File: config.mk
export PLATFORM = asap7
export DESIGN_NAME = hazard_ctrl_mc_flat
export DESIGN_NICKNAME = d
export VERILOG_FILES = /design/src/rtl/hazard_pkg.sv /design/src/rtl/hazard_ctrl_mc_if.sv /design/src/rtl/mc_busy_fsm.sv /design/src/rtl/hazard_ctrl_mc.sv /design/src/flat_wrapper.sv
export SDC_FILE = /design/constraint.sdc
export NUM_CORES = 1
export LEC_CHECK = 0
export ABC_AREA = 1
export BUFFER_PORTS_ARGS = -buffer_cell BUFx2_ASAP7_75t_R
export CELL_PAD_IN_SITES_DETAIL_PLACEMENT = 1
export CELL_PAD_IN_SITES_GLOBAL_PLACEMENT = 1
export CORE_MARGIN = 3
export CORE_UTILIZATION = 43
export CORNER = BC
export DETAILED_ROUTE_END_ITERATION = 7
export GPL_TIMING_DRIVEN = 0
export PLACE_DENSITY = 0.84
export SLEW_MARGIN = 5
export SYNTH_ARGS = -nofsm -noshare
export SYNTH_HDL_FRONTEND = slang
export SYNTH_SLANG_ARGS = --single-unit
File: constraint.sdc
# times in ps, capacitances in fF
create_clock -name clk -period 250 [get_ports clk]
set_clock_uncertainty 10 [all_clocks]
set_input_delay 12.5 -clock clk [delete_from_list [all_inputs] [get_ports clk]]
set_output_delay 12.5 -clock clk [all_outputs]
set_load 2 [all_outputs]
File: src/rtl/hazard_pkg.sv
// Shared types, forward-source codes and configuration checks for hazard_ctrl_mc.
package hazard_pkg;

    typedef enum logic [2:0] {
        OpNone  = 3'd0,
        OpAlu   = 3'd1,
        OpLoad  = 3'd2,
        OpStore = 3'd3,
        OpMc    = 3'd4
    } optype_e;

    localparam logic [2:0] FWD_RF      = 3'd0;
    localparam logic [2:0] FWD_EXE     = 3'd1;
    localparam logic [2:0] FWD_MEM_ALU = 3'd2;
    localparam logic [2:0] FWD_MEM_LD  = 3'd3;
    localparam logic [2:0] FWD_WB      = 3'd4;

    // Raw class codes 5..7 are not instructions the controller cares about.
    function automatic optype_e decode_op(logic [2:0] raw);
        case (raw)
            3'd1:    return OpAlu;
            3'd2:    return OpLoad;
            3'd3:    return OpStore;
            3'd4:    return OpMc;
            default: return OpNone;
        endcase
    endfunction

    function automatic bit mc_cfg_ok(int unsigned cnt_w, int unsigned mc_lat);
        return (mc_lat >= 2) && (mc_lat <= 15) && ((64'd1 << cnt_w) > 64'(mc_lat));
    endfunction

endpackage

File: src/rtl/hazard_ctrl_mc_if.sv
// ID-stage request and pipeline-control bundle; the pipeline is master, the controller slave.
interface hazard_ctrl_mc_if #(
    parameter int unsigned REG_AW = 5
);
    logic [2:0]        optype_ID;
    logic [REG_AW-1:0] rd_ID;
    logic [REG_AW-1:0] rs1_ID;
    logic [REG_AW-1:0] rs2_ID;
    logic              rs1use_ID;
    logic              rs2use_ID;
    logic              branch_ID;

    logic              PC_EN_IF;
    logic              reg_FD_EN;
    logic              reg_FD_flush;
    logic              reg_DE_EN;
    logic              reg_DE_flush;
    logic              reg_EM_flush;
    logic [2:0]        forward_ctrl_A;
    logic [2:0]        forward_ctrl_B;
    logic              forward_ctrl_ls;
    logic              mc_busy;

    modport master (
        output optype_ID, rd_ID, rs1_ID, rs2_ID, rs1use_ID, rs2use_ID, branch_ID,
        input  PC_EN_IF, reg_FD_EN, reg_FD_flush, reg_DE_EN, reg_DE_flush, reg_EM_flush,
        input  forward_ctrl_A, forward_ctrl_B, forward_ctrl_ls, mc_busy
    );

    modport slave (
        input  optype_ID, rd_ID, rs1_ID, rs2_ID, rs1use_ID, rs2use_ID, branch_ID,
        output PC_EN_IF, reg_FD_EN, reg_FD_flush, reg_DE_EN, reg_DE_flush, reg_EM_flush,
        output forward_ctrl_A, forward_ctrl_B, forward_ctrl_ls, mc_busy
    );
endinterface

File: src/rtl/mc_busy_fsm.sv
// IDLE/BUSY occupancy tracker for a multi-cycle op in EXE; last_cycle flags the op's final,
// unheld EXE cycle.
module mc_busy_fsm
    import hazard_pkg::*;
#(
    parameter int unsigned MC_LAT = 3,
    parameter int unsigned CNT_W  = 4
) (
    input  logic clk,
    input  logic rst,
    input  logic start,
    output logic mc_busy,
    output logic last_cycle
);
    if (!mc_cfg_ok(CNT_W, MC_LAT)) begin : g_cfg_err
        $error("mc_busy_fsm: MC_LAT must be 2..15 and fit in CNT_W bits");
    end

    typedef enum logic [0:0] {StIdle, StBusy} state_e;

    state_e             state_q, state_d;
    logic [CNT_W-1:0]   cnt_q, cnt_d;
    logic               done_q, done_d;

    always_ff @(posedge clk or posedge rst) begin
        if (rst) begin
            state_q <= StIdle;
            cnt_q   <= '0;
            done_q  <= 1'b0;
        end else begin
            state_q <= state_d;
            cnt_q   <= cnt_d;
            done_q  <= done_d;
        end
    end

    always_comb begin
        state_d = state_q;
        cnt_d   = cnt_q;
        done_d  = 1'b0;
        unique case (state_q)
            StIdle: begin
                if (start) begin
                    state_d = StBusy;
                    cnt_d   = CNT_W'(MC_LAT - 1);
                end
            end
            StBusy: begin
                cnt_d = cnt_q - 1'b1;
                if (cnt_q == CNT_W'(1)) begin
                    state_d = StIdle;
                    done_d  = 1'b1;
                end
            end
            default: state_d = StIdle;
        endcase
    end

    always_comb begin
        mc_busy    = (state_q == StBusy);
        last_cycle = done_q;
    end
endmodule

File: src/rtl/hazard_ctrl_mc.sv
// Hazard/forwarding controller with private EXE/MEM/WB shadow pipeline and multi-cycle EXE ops.
// Define HAZARD_WB_FWD_EN to enable WB-stage operand forwarding (source code 4).
module hazard_ctrl_mc
    import hazard_pkg::*;
#(
    parameter int unsigned REG_AW = 5,
    parameter int unsigned MC_LAT = 3,
    parameter int unsigned CNT_W  = 4
) (
    input logic             clk,
    input logic             rst,
    hazard_ctrl_mc_if.slave bus
);
    typedef logic [REG_AW-1:0] reg_t;

    optype_e    id_op;
    optype_e    exe_op_q, exe_op_d, mem_op_q, mem_op_d;
    reg_t       exe_rd_q, exe_rd_d, exe_rs2_q, exe_rs2_d, mem_rd_q, mem_rd_d;
    logic       fsm_busy, last_cycle, mc_start;
    logic       rs1_dep, rs2_dep, rs1_hit_exe, rs2_hit_exe, load_use, mc_use, stall;
    logic [2:0] sel_a, sel_b;
`ifdef HAZARD_WB_FWD_EN
    optype_e    wb_op_q, wb_op_d;
    reg_t       wb_rd_q, wb_rd_d;
    logic       wb_src;
`endif

    // EXE and MEM sources; an MC op in EXE has no result yet and never forwards.
    function automatic logic [2:0] fwd_near(logic dep, reg_t rs, optype_e e_op, reg_t e_rd,
                                            optype_e m_op, reg_t m_rd);
        if (!dep) return FWD_RF;
        if (e_op == OpAlu && e_rd == rs) return FWD_EXE;
        if (m_op == OpAlu && m_rd == rs) return FWD_MEM_ALU;
        if (m_op == OpLoad && m_rd == rs) return FWD_MEM_LD;
        return FWD_RF;
    endfunction

    assign id_op = decode_op(bus.optype_ID);

    always_comb begin
        rs1_dep     = bus.rs1use_ID && (bus.rs1_ID != '0);
        rs2_dep     = bus.rs2use_ID && (bus.rs2_ID != '0);
        rs1_hit_exe = rs1_dep && (bus.rs1_ID == exe_rd_q);
        rs2_hit_exe = rs2_dep && (bus.rs2_ID == exe_rd_q);
        // A store depending on a load only through its data operand is served by forward_ctrl_ls.
        load_use    = (exe_op_q == OpLoad) &&
                      (rs1_hit_exe || (rs2_hit_exe && id_op != OpStore));
        mc_use      = last_cycle && (exe_op_q == OpMc) && (rs1_hit_exe || rs2_hit_exe);
        stall       = !fsm_busy && (load_use || mc_use);
        mc_start    = !fsm_busy && !stall && (id_op == OpMc);
    end

    mc_busy_fsm #(
        .MC_LAT (MC_LAT),
        .CNT_W  (CNT_W)
    ) u_mc_busy_fsm (
        .clk        (clk),
        .rst        (rst),
        .start      (mc_start),
        .mc_busy    (fsm_busy),
        .last_cycle (last_cycle)
    );

    always_comb begin
        exe_op_d  = exe_op_q;
        exe_rd_d  = exe_rd_q;
        exe_rs2_d = exe_rs2_q;
        mem_op_d  = OpNone;
        mem_rd_d  = '0;
        if (!fsm_busy) begin
            mem_rd_d = exe_rd_q;
            if (exe_op_q == OpMc) begin
                mem_op_d = OpAlu;
            end else begin
                mem_op_d = exe_op_q;
            end
            if (stall) begin
                exe_op_d  = OpNone;
                exe_rd_d  = '0;
                exe_rs2_d = '0;
            end else begin
                exe_op_d  = id_op;
                exe_rd_d  = bus.rd_ID;
                exe_rs2_d = bus.rs2_ID;
            end
        end
`ifdef HAZARD_WB_FWD_EN
        wb_op_d = mem_op_q;
        wb_rd_d = mem_rd_q;
`endif
    end

    always_ff @(posedge clk or posedge rst) begin
        if (rst) begin
            exe_op_q  <= OpNone;
            exe_rd_q  <= '0;
            exe_rs2_q <= '0;
            mem_op_q  <= OpNone;
            mem_rd_q  <= '0;
        end else begin
            exe_op_q  <= exe_op_d;
            exe_rd_q  <= exe_rd_d;
            exe_rs2_q <= exe_rs2_d;
            mem_op_q  <= mem_op_d;
            mem_rd_q  <= mem_rd_d;
        end
    end

`ifdef HAZARD_WB_FWD_EN
    always_ff @(posedge clk or posedge rst) begin
        if (rst) begin
            wb_op_q <= OpNone;
            wb_rd_q <= '0;
        end else begin
            wb_op_q <= wb_op_d;
            wb_rd_q <= wb_rd_d;
        end
    end
`endif

    always_comb begin
        sel_a = fwd_near(rs1_dep, bus.rs1_ID, exe_op_q, exe_rd_q, mem_op_q, mem_rd_q);
        sel_b = fwd_near(rs2_dep, bus.rs2_ID, exe_op_q, exe_rd_q, mem_op_q, mem_rd_q);
`ifdef HAZARD_WB_FWD_EN
        wb_src = (wb_op_q == OpAlu) || (wb_op_q == OpLoad);
        if (sel_a == FWD_RF && rs1_dep && wb_src && wb_rd_q == bus.rs1_ID) sel_a = FWD_WB;
        if (sel_b == FWD_RF && rs2_dep && wb_src && wb_rd_q == bus.rs2_ID) sel_b = FWD_WB;
`endif
    end

    always_comb begin
        bus.PC_EN_IF     = 1'b1;
        bus.reg_FD_EN    = 1'b1;
        bus.reg_FD_flush = 1'b0;
        bus.reg_DE_EN    = 1'b1;
        bus.reg_DE_flush = 1'b0;
        bus.reg_EM_flush = 1'b0;
        if (fsm_busy) begin
            bus.PC_EN_IF     = 1'b0;
            bus.reg_FD_EN    = 1'b0;
            bus.reg_DE_EN    = 1'b0;
            bus.reg_EM_flush = 1'b1;
        end else if (stall) begin
            bus.PC_EN_IF     = 1'b0;
            bus.reg_FD_EN    = 1'b0;
            bus.reg_DE_flush = 1'b1;
        end else if (bus.branch_ID && !rst) begin
            bus.reg_FD_flush = 1'b1;
        end
        bus.forward_ctrl_A  = sel_a;
        bus.forward_ctrl_B  = sel_b;
        bus.forward_ctrl_ls = (exe_op_q == OpStore) && (mem_op_q == OpLoad) &&
                              (mem_rd_q != '0) && (exe_rs2_q == mem_rd_q);
        bus.mc_busy         = fsm_busy;
    end
endmodule

File: src/flat_wrapper.sv
// flat-port wrapper written by rule: the top's interface ports become plain ports
module hazard_ctrl_mc_flat import hazard_pkg::*;
#(
    parameter int unsigned REG_AW = 5,
    parameter int unsigned MC_LAT = 3,
    parameter int unsigned CNT_W  = 4
)
  (clk, rst, bus_optype_ID, bus_rd_ID, bus_rs1_ID, bus_rs2_ID, bus_rs1use_ID, bus_rs2use_ID, bus_branch_ID, bus_PC_EN_IF, bus_reg_FD_EN, bus_reg_FD_flush, bus_reg_DE_EN, bus_reg_DE_flush, bus_reg_EM_flush, bus_forward_ctrl_A, bus_forward_ctrl_B, bus_forward_ctrl_ls, bus_mc_busy);
  hazard_ctrl_mc_if #(.REG_AW(REG_AW)) bus_i ();
  input logic clk;
  input logic rst;
  input wire logic [$bits(bus_i.optype_ID)-1:0] bus_optype_ID;
  input wire logic [$bits(bus_i.rd_ID)-1:0] bus_rd_ID;
  input wire logic [$bits(bus_i.rs1_ID)-1:0] bus_rs1_ID;
  input wire logic [$bits(bus_i.rs2_ID)-1:0] bus_rs2_ID;
  input wire logic [$bits(bus_i.rs1use_ID)-1:0] bus_rs1use_ID;
  input wire logic [$bits(bus_i.rs2use_ID)-1:0] bus_rs2use_ID;
  input wire logic [$bits(bus_i.branch_ID)-1:0] bus_branch_ID;
  output wire logic [$bits(bus_i.PC_EN_IF)-1:0] bus_PC_EN_IF;
  output wire logic [$bits(bus_i.reg_FD_EN)-1:0] bus_reg_FD_EN;
  output wire logic [$bits(bus_i.reg_FD_flush)-1:0] bus_reg_FD_flush;
  output wire logic [$bits(bus_i.reg_DE_EN)-1:0] bus_reg_DE_EN;
  output wire logic [$bits(bus_i.reg_DE_flush)-1:0] bus_reg_DE_flush;
  output wire logic [$bits(bus_i.reg_EM_flush)-1:0] bus_reg_EM_flush;
  output wire logic [$bits(bus_i.forward_ctrl_A)-1:0] bus_forward_ctrl_A;
  output wire logic [$bits(bus_i.forward_ctrl_B)-1:0] bus_forward_ctrl_B;
  output wire logic [$bits(bus_i.forward_ctrl_ls)-1:0] bus_forward_ctrl_ls;
  output wire logic [$bits(bus_i.mc_busy)-1:0] bus_mc_busy;
  assign bus_i.optype_ID = bus_optype_ID;
  assign bus_i.rd_ID = bus_rd_ID;
  assign bus_i.rs1_ID = bus_rs1_ID;
  assign bus_i.rs2_ID = bus_rs2_ID;
  assign bus_i.rs1use_ID = bus_rs1use_ID;
  assign bus_i.rs2use_ID = bus_rs2use_ID;
  assign bus_i.branch_ID = bus_branch_ID;
  assign bus_PC_EN_IF = bus_i.PC_EN_IF;
  assign bus_reg_FD_EN = bus_i.reg_FD_EN;
  assign bus_reg_FD_flush = bus_i.reg_FD_flush;
  assign bus_reg_DE_EN = bus_i.reg_DE_EN;
  assign bus_reg_DE_flush = bus_i.reg_DE_flush;
  assign bus_reg_EM_flush = bus_i.reg_EM_flush;
  assign bus_forward_ctrl_A = bus_i.forward_ctrl_A;
  assign bus_forward_ctrl_B = bus_i.forward_ctrl_B;
  assign bus_forward_ctrl_ls = bus_i.forward_ctrl_ls;
  assign bus_mc_busy = bus_i.mc_busy;
  hazard_ctrl_mc #(.REG_AW(REG_AW), .MC_LAT(MC_LAT), .CNT_W(CNT_W)) u_core (.clk(clk), .rst(rst), .bus(bus_i));
endmodule
# --- Word-level counts from Yosys, hierarchy flattened ---
# Index checks and enable logic that the tools add are counted.
# W data, S select, Z words.
word_totals:
  regBits: 27
  in_bits: 23
  output_inout_bits: 14
  elab_cells: 118
classes:
  n_addsub: 1
  n_eq_ne: 21
  muxes: 57
  n_bitwise: 1
  reduce_logical: 30
op_table:
  columns: ["op", "n"]
  rows:
  - ["$mux W3", 19]
  - ["$eq A5 B5 Y1", 7]
  - ["$mux W1", 31]
  - ["$logic_and A1 B1 Y1", 21]
  - ["$eq A3 B2 Y1 const B", 5]
  - ["$mux W5", 3]
  - ["$reduce_bool A5 Y1", 3]
  - ["$pmux W3 S4", 1]
  - ["$eq A3 B1 Y1 const B", 3]
  - ["$eq A3 B3 Y1 const B", 3]
  - ["$pmux W4 S2", 1]
  - ["$eq A4 B1 Y1 const B", 1]
  - ["$mux W4", 1]
  - ["$sub A4 B1 Y4 const B", 1]
  - ["$logic_not A1 Y1", 3]
  - ["$logic_or A1 B1 Y1", 3]
  - ["$ne A3 B2 Y1 const B", 1]
  - ["$ne A2 B1 Y1 const B", 1]
  - ["$pmux W1 S2", 1]
  - ["$not A1 Y1", 1]

# --- Depth between registers and ports, before layout ---
# Gate-level depths: netlist of the first run.
logic_depth:
  depth_word: 13
  ltp_mapped: 9

# --- Hierarchy ---
# A second synthesis of the first run with hierarchy kept.
hier_totals:
  hier_cells: 207
  hier_area_um2: 28.227
by_module_without_submodules:
  columns: ["mod", "n_inst", "cells_each", "area_per_inst_um2", "seq_area_each_um2"]
  rows:
  - ["hazard_ctrl_mc", 1, 171, 22.599, 7.961]
  - ["mc_busy_fsm", 1, 36, 5.628, 2.274]

# --- Least setup slack after synthesis of the first run ---
# OpenSTA, ideal clock, no wires.
synth_path:
  kind: "register to output"
  from: "register u_core.exe_rd_q[4]"
  to: "output port bus_reg_FD_EN"
  t_arrival_ps: 193.1
  required_ps: 227.5
  setup_slack_ps: 34.4
  stages_incl_launch_ff: 10
  n_path_buf: 1
  cell_sequence: "DFFASRHQNx1 -> XOR2x2 -> NAND2x1 -> NOR2x1 -> NAND3x1 -> INVx2 -> OAI21x1 -> OAI21x1 -> INVx1 -> BUFx2"
synth_via:
  elab_chain_cells: 9
synth_lines:
  columns: ["item", "line_no", "rtl"]
  rows:
  - ["start, declared", "hazard_ctrl_mc.sv:18", "reg_t exe_rd_q, exe_rd_d, exe_rs2_q, exe_rs2_d, mem_rd_q, mem_rd_d;"]
  - ["start signal, assigned", "hazard_ctrl_mc.sv:102", "exe_rd_q <= exe_rd_d;"]
  - ["$eq A5 B5 Y1", "hazard_ctrl_mc.sv:44", "rs2_hit_exe = rs2_dep && (bus.rs2_ID == exe_rd_q);"]
  - ["$logic_and A1 B1 Y1", "hazard_ctrl_mc.sv:44", null]
  - ["$logic_and A1 B1 Y1", "hazard_ctrl_mc.sv:47", "(rs1_hit_exe || (rs2_hit_exe && id_op != OpStore));"]
  - ["$logic_or A1 B1 Y1", "hazard_ctrl_mc.sv:47", null]
  - ["$logic_and A1 B1 Y1", "hazard_ctrl_mc.sv:46", "load_use = (exe_op_q == OpLoad) &&"]
  - ["$logic_or A1 B1 Y1 (*)", "hazard_ctrl_mc.sv:49", "stall = !fsm_busy && (load_use || mc_use);"]
  - ["$logic_and A1 B1 Y1 (*)", "hazard_ctrl_mc.sv:49", null]
  - ["$mux W1 (*) (2 in series)", null, null]
  - ["end, declared", "flat_wrapper.sv:20", "output wire logic [$bits(bus_i.reg_FD_EN)-1:0] bus_reg_FD_EN;"]
# Mark *: on every way between the ends. The rest lies on a longest branch, timed or not.

# --- Final worst setup path of the first run ---
layout_path:
  from: "register u_core.exe_rd_q[1]"
  to: "output port bus_reg_FD_flush"
layout_via:
  elab_chain_cells: 9
layout_lines:
  columns: ["item", "line_no", "rtl"]
  rows:
  - ["$eq A5 B5 Y1", "hazard_ctrl_mc.sv:44", null]
  - ["$logic_and A1 B1 Y1", "hazard_ctrl_mc.sv:44", null]
  - ["$logic_and A1 B1 Y1", "hazard_ctrl_mc.sv:47", null]
  - ["$logic_or A1 B1 Y1", "hazard_ctrl_mc.sv:47", null]
  - ["$logic_and A1 B1 Y1", "hazard_ctrl_mc.sv:46", null]
  - ["$logic_or A1 B1 Y1 (*)", "hazard_ctrl_mc.sv:49", null]
  - ["$logic_and A1 B1 Y1 (*)", "hazard_ctrl_mc.sv:49", null]
  - ["$mux W1 (*)", "hazard_ctrl_mc.sv:143", "end else if (stall) begin"]
  - ["$mux W1 (*)", "hazard_ctrl_mc.sv:138", "if (fsm_busy) begin"]
  - ["end, declared", "flat_wrapper.sv:21", "output wire logic [$bits(bus_i.reg_FD_flush)-1:0] bus_reg_FD_flush;"]
# Marks and branches as above.

==> results of run 1 <==
[cells by family (layout without fill, tap and decap cells)]
kind of cell	count (synthesis)	count (layout)	synth area share
other cells	2	29	0.00314
buf+inv	44	131	0.0828
compound gates	41	41	0.168
simple gates	70	70	0.234
flops	27	27	0.368
xor+xnor	25	25	0.144
[critical path: stages (launching register included)]
cell and delay (ps):
DFFASRHQNx1 59, XNOR2x2 27, NOR2x1 12, NAND3x1 16, NOR2x1 12, OAI21x1 14
OAI21x1 12, BUFx3 16, NOR2x1 6, BUFx3 14
[power by group]
part | switching [mW] | leakage [nW] | total [mW] | internal (mW)
clock network | 0.0540 | 0.196 | 0.0736 | 0.0195
logic | 0.323 | 17.1 | 0.685 | 0.362
registers | 0.0813 | 3.02 | 0.340 | 0.259
[per-layer routing]
| metal | vias up | part of all wire | track usage | wire (um) |
|---|---|---|---|---|
| M7 | - | 0 | 0 | 0 |
| M6 | 0 | 0 | 0 | 0 |
| M5 | 0 | 0.082 | 0.0232 | 57 |
| M4 | 29 | 0.11 | 0.0168 | 75 |
| M3 | 113 | 0.47 | 0.0877 | 325 |
| M2 | 1161 | 0.34 | 0.0869 | 239 |
| M1 | 851 | - | - | - |
[cell usage in the layout, fill, tap and decap left out, types with 3 or more instances in the layout]
cell	Yosys	routed
NAND3x1	3	3
XOR2x2	15	15
AOI21x1	11	11
NOR2x1	25	24
OR2x2	9	9
AO21x1	3	3
TIEHIx1	1	27
INVx1	34	34
OAI21x1	22	22
NAND2x1	9	9
DFFASRHQNx1	27	27
BUFx2	6	71
BUFx6f	1	4
XNOR2x2	10	10
AND3x1	13	13
AND2x2	6	6
BUFx3	2	20
[worst max-delay path by stage]
stage	start	to	slack, ps	cells after the start
detailed placement	u_core.exe_rd_q[4]	bus_reg_FD_EN	15	10
floorplan	u_core.exe_rd_q[4]	bus_reg_FD_EN	34	9
global placement	u_core.exe_rd_q[4]	bus_reg_FD_EN	16	10
finish	u_core.exe_rd_q[1]	bus_reg_FD_flush	-3	9
global route	u_core.exe_rd_q[2]	bus_reg_FD_flush	-11	9
CTS	u_core.exe_rd_q[2]	bus_reg_FD_flush	-5	9
[area by class of cell]
| type | count | area [sq um] |
|---|---|---|
| Clock buffer | 3 | 0.219 |
| Clock inverter | 1 | 0.0875 |
| Fill cell | 500 | 22.9 |
| Tap cell | 56 | 1.63 |
| Sequential cell | 27 | 10.2 |
| Inverter | 35 | 1.55 |
| Multi-Input combinational cell | 136 | 15.3 |
| Timing Repair Buffer | 83 | 6.52 |
| Buffer | 9 | 0.773 |
| Tie cell | 29 | 1.27 |
[cell usage after synthesis, types with 2 or more instances]
cell type     n  area share
INVx1        34       0.053
DFFASRHQNx1  27        0.37
NOR2x1       25       0.079
OAI21x1      22       0.092
XOR2x2       15       0.086
AND3x1       13       0.041
AOI21x1      11       0.046
XNOR2x2      10       0.058
NAND2x1       9       0.028
OR2x2         9       0.028
AND2x2        6       0.019
BUFx2         6       0.016
AO21x1        3      0.0094
NAND3x1       3       0.017
AND5x1        2      0.0084
BUFx3         2      0.0063
OA21x2        2      0.0073
[flip-flops by register name, indices dropped and copies added, names as in the netlist]
| register | flops |
|---|---|
| u_core.u_mc_busy_fsm.mc_busy | 1 |
| u_core.u_mc_busy_fsm.last_cycle | 1 |
| u_core.exe_op_q | 3 |
| u_core.exe_rs2_q | 5 |
| u_core.mem_rd_q | 5 |
| u_core.u_mc_busy_fsm.cnt_q | 4 |
| u_core.exe_rd_q | 5 |
| u_core.mem_op_q | 3 |
[what timing repair did]
action / 4_1_cts / 5_1_grt
endpoints found under the setup margin: 4 / 6
setup buffers: 13 / 4
resized for setup: 5 / 5
endpoints found under the hold margin: 12 / 0
pin swaps: 10 / 12
hold buffers: 33 / 0
==> metrics.md, run 1 <==
| Metric | Value |
|---|---|
| Vias per inst | `between 5 and 6` |
| Full die area | `197 sq um` |
| Antenna viol nets, final | `0` |
| GPL Wtd Cong | `0.541` |
| Unrepaired setup endpoints after global routing | `yes` |
| Setup crit end kind | `output port` |
| CTS sink cnt | `27` |
| Layout Cells excl Fill | `379` |
| Main synth FF type | `DFFASRHQNx1` |
| Antenna diode count | `0` |
| Cell total after placement | `326` |
| Mean post-synth cell area | `0.133 sq um` |
| Max Freq | `3960 MHz` |
| Worst rel slew slack | `0.462` |
| CP max FO | `4` |
| Outcome | `finished with violations` |
| Number of H-tree levels | `1` |
| Cells on worst reg2reg path | `10` |
| Synth warn | `1` |
| Gr usage total | `0.0440` |
| DR vias | `2154` |
| Hpwl dp | `approximately 520 um` |
| Core ar. | `about 60 sq um` |
| Clk slew on worst S/H paths | `~37 ps` |
| CP arrival | `approximately 230 ps` |
| TritonCTS clock tree | `built` |
| Register area share after synthesis | `0.368` |
| First-pass GRT wire length | `between 1000 and 1500 um` |
| Post-route setup TNS | `-4.10 ps` |
| Layout area overhead | `34.9%` |
| Final routed DRC violation total | `0` |
| Final Hold Slack | `about 0.11 ps` |
| Fin area | `37.5 sq um` |
| Number of placed I/O pins | `37` |
| CTS Buf Count | `3` |
| R2R Setup Slk | `12 ps` |
| Wire per inst | `1.84 um` |
| Final worst path period share | `1.01` |
| Vias in the first global route | `roughly 2200` |
| Bufs on Longest Clock Path | `2` |
| Fin crit period | `253 ps` |
| Initial Util | `0.460` |
| Fin. max-slew vios | `0` |
| Total gr overflow | `0` |
| Pre-CTS setup slack | `14.7 ps` |
| Worst endpoint required time | `about 230 ps` |
| Crit path kind | `register to output port` |
| DRT Pass-1 Iters | `4` |
| Share of layout cells above drive strength 1 | `0.437` |
| Number of max-cap violations | `0` |
| Pin count of the biggest net entering global routing | `29` |
| Worst-Margin Slew | `172 ps` |
| Finish-stage setup viols | `2` |
| Die height | `around 14 um` |
| Hold Violations, Final | `0` |
| Async set or reset register ratio after synthesis | `1.00` |
| Lkg Pwr | `20.3 nW` |
| Setup crit start kind | `register` |
| Placed cell area | `33.1 sq um` |
| Port bufs | `34` |
| Worst min-delay path class | `primary input to asynchronous set/reset pin` |
| Post-Syn Area | `27.8 sq um` |
| Pwr dens | `29300 nW/um^2` |
| VDD IR max | `5130 uV` |
| Synth Register Bits | `27` |
| Die width | `14.0 um` |
| Total wire length | `698 um` |
| CTS Root Cell | `BUFx2` |
| Layout Nets | `roughly 350` |
| FF-to-FF End | `u_core.exe_op_q[0]` |
| R2r startpoint | `u_core.exe_rd_q[1]` |
| Worst skew pair latency | `39 ps` |
| Rows | `28` |
| Synth unique cells | `27` |
| First-iteration detailed-routing DRC count | `23` |
| Final WS setup | `-2.57 ps` |
| Core Util, Final | `0.621` |
| Synthesized instance count | `209` |
| Pwr Total | `approximately 1.1 mW` |
| Failing checks | `setup timing` |
No activity file was read; power rests on OpenSTA's default activity.
==> inputs of run 2 (changes only) <==
--- a/config.mk
+++ b/config.mk
@@ -7,7 +7,7 @@
 export LEC_CHECK = 0
 export ABC_AREA = 1
 export BUFFER_PORTS_ARGS = -buffer_cell BUFx2_ASAP7_75t_R
-export CELL_PAD_IN_SITES_DETAIL_PLACEMENT = 1
+export CELL_PAD_IN_SITES_DETAIL_PLACEMENT = 0
 export CELL_PAD_IN_SITES_GLOBAL_PLACEMENT = 1
 export CORE_MARGIN = 3
 export CORE_UTILIZATION = 43
==> metrics.md, run 2 (synthesis gave the netlist of run 1 again) <==
| Metric | Value |
|---|---|
| Worst-Margin Slew | `176 ps (was 172 ps)` |
| Die height | `14.0 um (unchanged)` |
| First-iteration detailed-routing DRC count | `58 (was 23)` |
| Crit path kind | `register to output port (unchanged)` |
| Port bufs | `34 (unchanged)` |
| Number of placed I/O pins | `37 (unchanged)` |
| Number of max-cap violations | `0 (unchanged)` |
| Pin count of the biggest net entering global routing | `29 (unchanged)` |
| Worst rel slew slack | `0.451 (was 0.462)` |
| FF-to-FF End | `u_core.exe_op_q[0] (unchanged)` |
| Most common cell after layout, fill and taps aside | `BUFx2 (unchanged)` |
| Post-route setup TNS | `0 ps (was -4.10 ps)` |
| GPL Wtd Cong | `0.541 (unchanged)` |
| Pwr dens | `29300 nW/um^2 (about the same)` |
| CP arrival | `222 ps (was 230 ps)` |
| Wire per inst | `1.62 um (was 1.84 um)` |
| DR vias | `2074 (was 2154)` |
| Fin. max-slew vios | `0 (unchanged)` |
| Clk slew on worst S/H paths | `35 ps (was 37 ps)` |
| Layout Nets | `341 (was 347)` |
| Layout area overhead | `32.7% (was 34.9%)` |
| Setup crit end kind | `output port (unchanged)` |
| Total wire length | `603 um (was 698 um)` |
| Most frequent cells in the layout | `71 x BUFx2, 34 x INVx1, 27 x DFFASRHQNx1, 27 x TIEHIx1, 25 x NOR2x1 (was 71 x BUFx2, 34 x INVx1, 27 x DFFASRHQNx1, 27 x TIEHIx1, 24 x NOR2x1)` |
| Layout Cells excl Fill | `373 (was 379)` |
| Vias in the first global route | `2030 (was 2220)` |
| CTS Root Cell | `BUFx2 (unchanged)` |
| Setup crit start kind | `register (unchanged)` |
| Number of H-tree levels | `1 (unchanged)` |
| VDD IR max | `5350 uV (was 5130 uV)` |
| Die width | `14.0 um (unchanged)` |
| Finish-stage setup viols | `0 (was 2)` |
| Bufs on Longest Clock Path | `2 (unchanged)` |
| Fin crit period | `244 ps (was 253 ps)` |
| Rows | `28 (unchanged)` |
| TritonCTS clock tree | `built (unchanged)` |
| R2r startpoint | `u_core.exe_rd_q[2] (was u_core.exe_rd_q[1])` |
| Core ar. | `60.4 sq um (unchanged)` |
| CTS sink cnt | `27 (unchanged)` |
| Setup crit start | `u_core.exe_rd_q[2] (was u_core.exe_rd_q[1])` |
| Hpwl dp | `481 um (was 517 um)` |
| Final routed DRC violation total | `0 (unchanged)` |
| Outcome | `finished, final reports clean (was finished with violations)` |
| Filler cells | `354 (was 500)` |
| Vias per inst | `5.56 (was 5.68)` |
| First-pass GRT wire length | `976 um (was 1110 um)` |
| Cells on worst reg2reg path | `11 (was 10)` |
| R2R Setup Slk | `12 ps (about the same)` |
| Worst endpoint required time | `228 ps (about the same)` |
| CP max FO | `3 (was 4)` |
| Worst Setup EP | `bus_reg_DE_flush (was bus_reg_FD_flush)` |
| Lkg Pwr | `19.5 nW (was 20.3 nW)` |
| Full die area | `197 sq um (unchanged)` |
| Antenna diode count | `0 (unchanged)` |
| Initial Util | `0.460 (unchanged)` |
| Gr usage total | `0.0387 (was 0.0440)` |
| Max Freq | `4090 MHz (was 3960 MHz)` |
| Share of layout cells above drive strength 1 | `0.423 (was 0.437)` |
| DRT Pass-1 Iters | `3 (was 4)` |
| Biggest regs | `u_core.exe_rd_q x5, u_core.exe_rs2_q x5, u_core.mem_rd_q x5 (unchanged)` |
| Unrepaired setup endpoints after global routing | `yes (unchanged)` |
| Antenna viol nets, final | `0 (unchanged)` |
| Cell total after placement | `326 (unchanged)` |
| Worst skew pair latency | `38 ps (was 39 ps)` |
| Total gr overflow | `0 (unchanged)` |
| Hold Violations, Final | `0 (unchanged)` |
| Final worst path period share | `0.977 (was 1.01)` |
| CTS Buf Count | `3 (unchanged)` |
| Worst min-delay path class | `primary input to asynchronous set/reset pin (unchanged)` |
==> run 2: changes by cell type in the layout (fill, tap and decap cells not counted), sizes merged <==
cell,before,now
BUF,95,90
INV,36,35
==> run 2: final cells by class <==
class	instances	area [sq um]	share of cell area
timing repair buffer	78	5.90	0.160
clock buffer	4	0.452	0.0122
multi-input combinational	136	15.2	0.412
inverter	35	1.55	0.0419
buffer	8	0.685	0.0186
sequential	27	10.2	0.277
tap	56	1.63	0.0442
tie	29	1.27	0.0344
==> run 2: timing repair <==
item,CTS,global route
resized for setup,2,2
setup endpoints to repair,3,5
setup buffers,10,2
hold buffers,33,0
endpoints found under the hold margin,12,0
pin swaps,3,5
==> run 2: where the power goes <==
| group | total [mW] | leakage [nW] | internal [mW] | switching, mW |
|---|---|---|---|---|
| registers | 0.338 | 3.02 | 0.259 | 0.0795 |
| clock network | 0.0944 | 0.359 | 0.0438 | 0.0506 |
| logic | 0.649 | 16.2 | 0.339 | 0.310 |
| total | 1.08 | 19.5 | 0.642 | 0.440 |
==> run 2: how the worst min path moves through the flow <==
stage                                               end           from  cells past startpoint  slack [ps]
after floorplan                      u_core.exe_rd_q[0]   bus_rd_ID[0]                      2           3
after global placement               u_core.exe_rd_q[0]   bus_rd_ID[0]                      3          15
after detailed placement             u_core.exe_rd_q[4]   bus_rd_ID[4]                      3          16
after CTS                           u_core.exe_rs2_q[1]  bus_rs2_ID[1]                      5           1
after global routing                u_core.exe_rs2_q[1]  bus_rs2_ID[1]                      5           1
final                     u_core.u_mc_busy_fsm.cnt_q[2]            rst                      2           1
==> run 2: critical path: stages, from the launching register on <==
cell and delay [ps]:
DFFASRHQNx1 55, BUFx3 19, XNOR2x2 21, NOR2x1 10, NAND3x1 18, INVx2 7, OAI21x1 12, BUFx3 17
NOR2x1 9, BUFx3 15
==> run 2: per-layer routing <==
| layer | global-route usage | wire (um) | part of all wire | vias to the layer above |
|---|---|---|---|---|
| M1 | - | - | - | 839 |
| M2 | 0.0802 | 219 | 0.36 | 1110 |
| M3 | 0.0682 | 251 | 0.42 | 100 |
| M4 | 0.0174 | 72 | 0.12 | 25 |
| M5 | 0.0248 | 60 | 0.10 | 0 |
| M6 | 0 | 0 | 0 | 0 |
| M7 | 0 | 0 | 0 | - |
==> run 2: stage by stage <==
step           instance area [sq um]  power [mW]  setup slack, ps   util  hold slack, ps
3_5_place_dp                    33.1       0.941             15.5  0.548            15.7
2_1_floorplan                   29.0       0.857             34.4      -            3.10
6_report                        36.9        1.08             5.66  0.611            1.06
4_1_cts                         36.7        1.08             3.61  0.608            1.49
5_1_grt                         36.9        1.12            -3.79  0.611            1.35
3_3_place_gp                    33.1       0.936             15.8  0.548            15.4
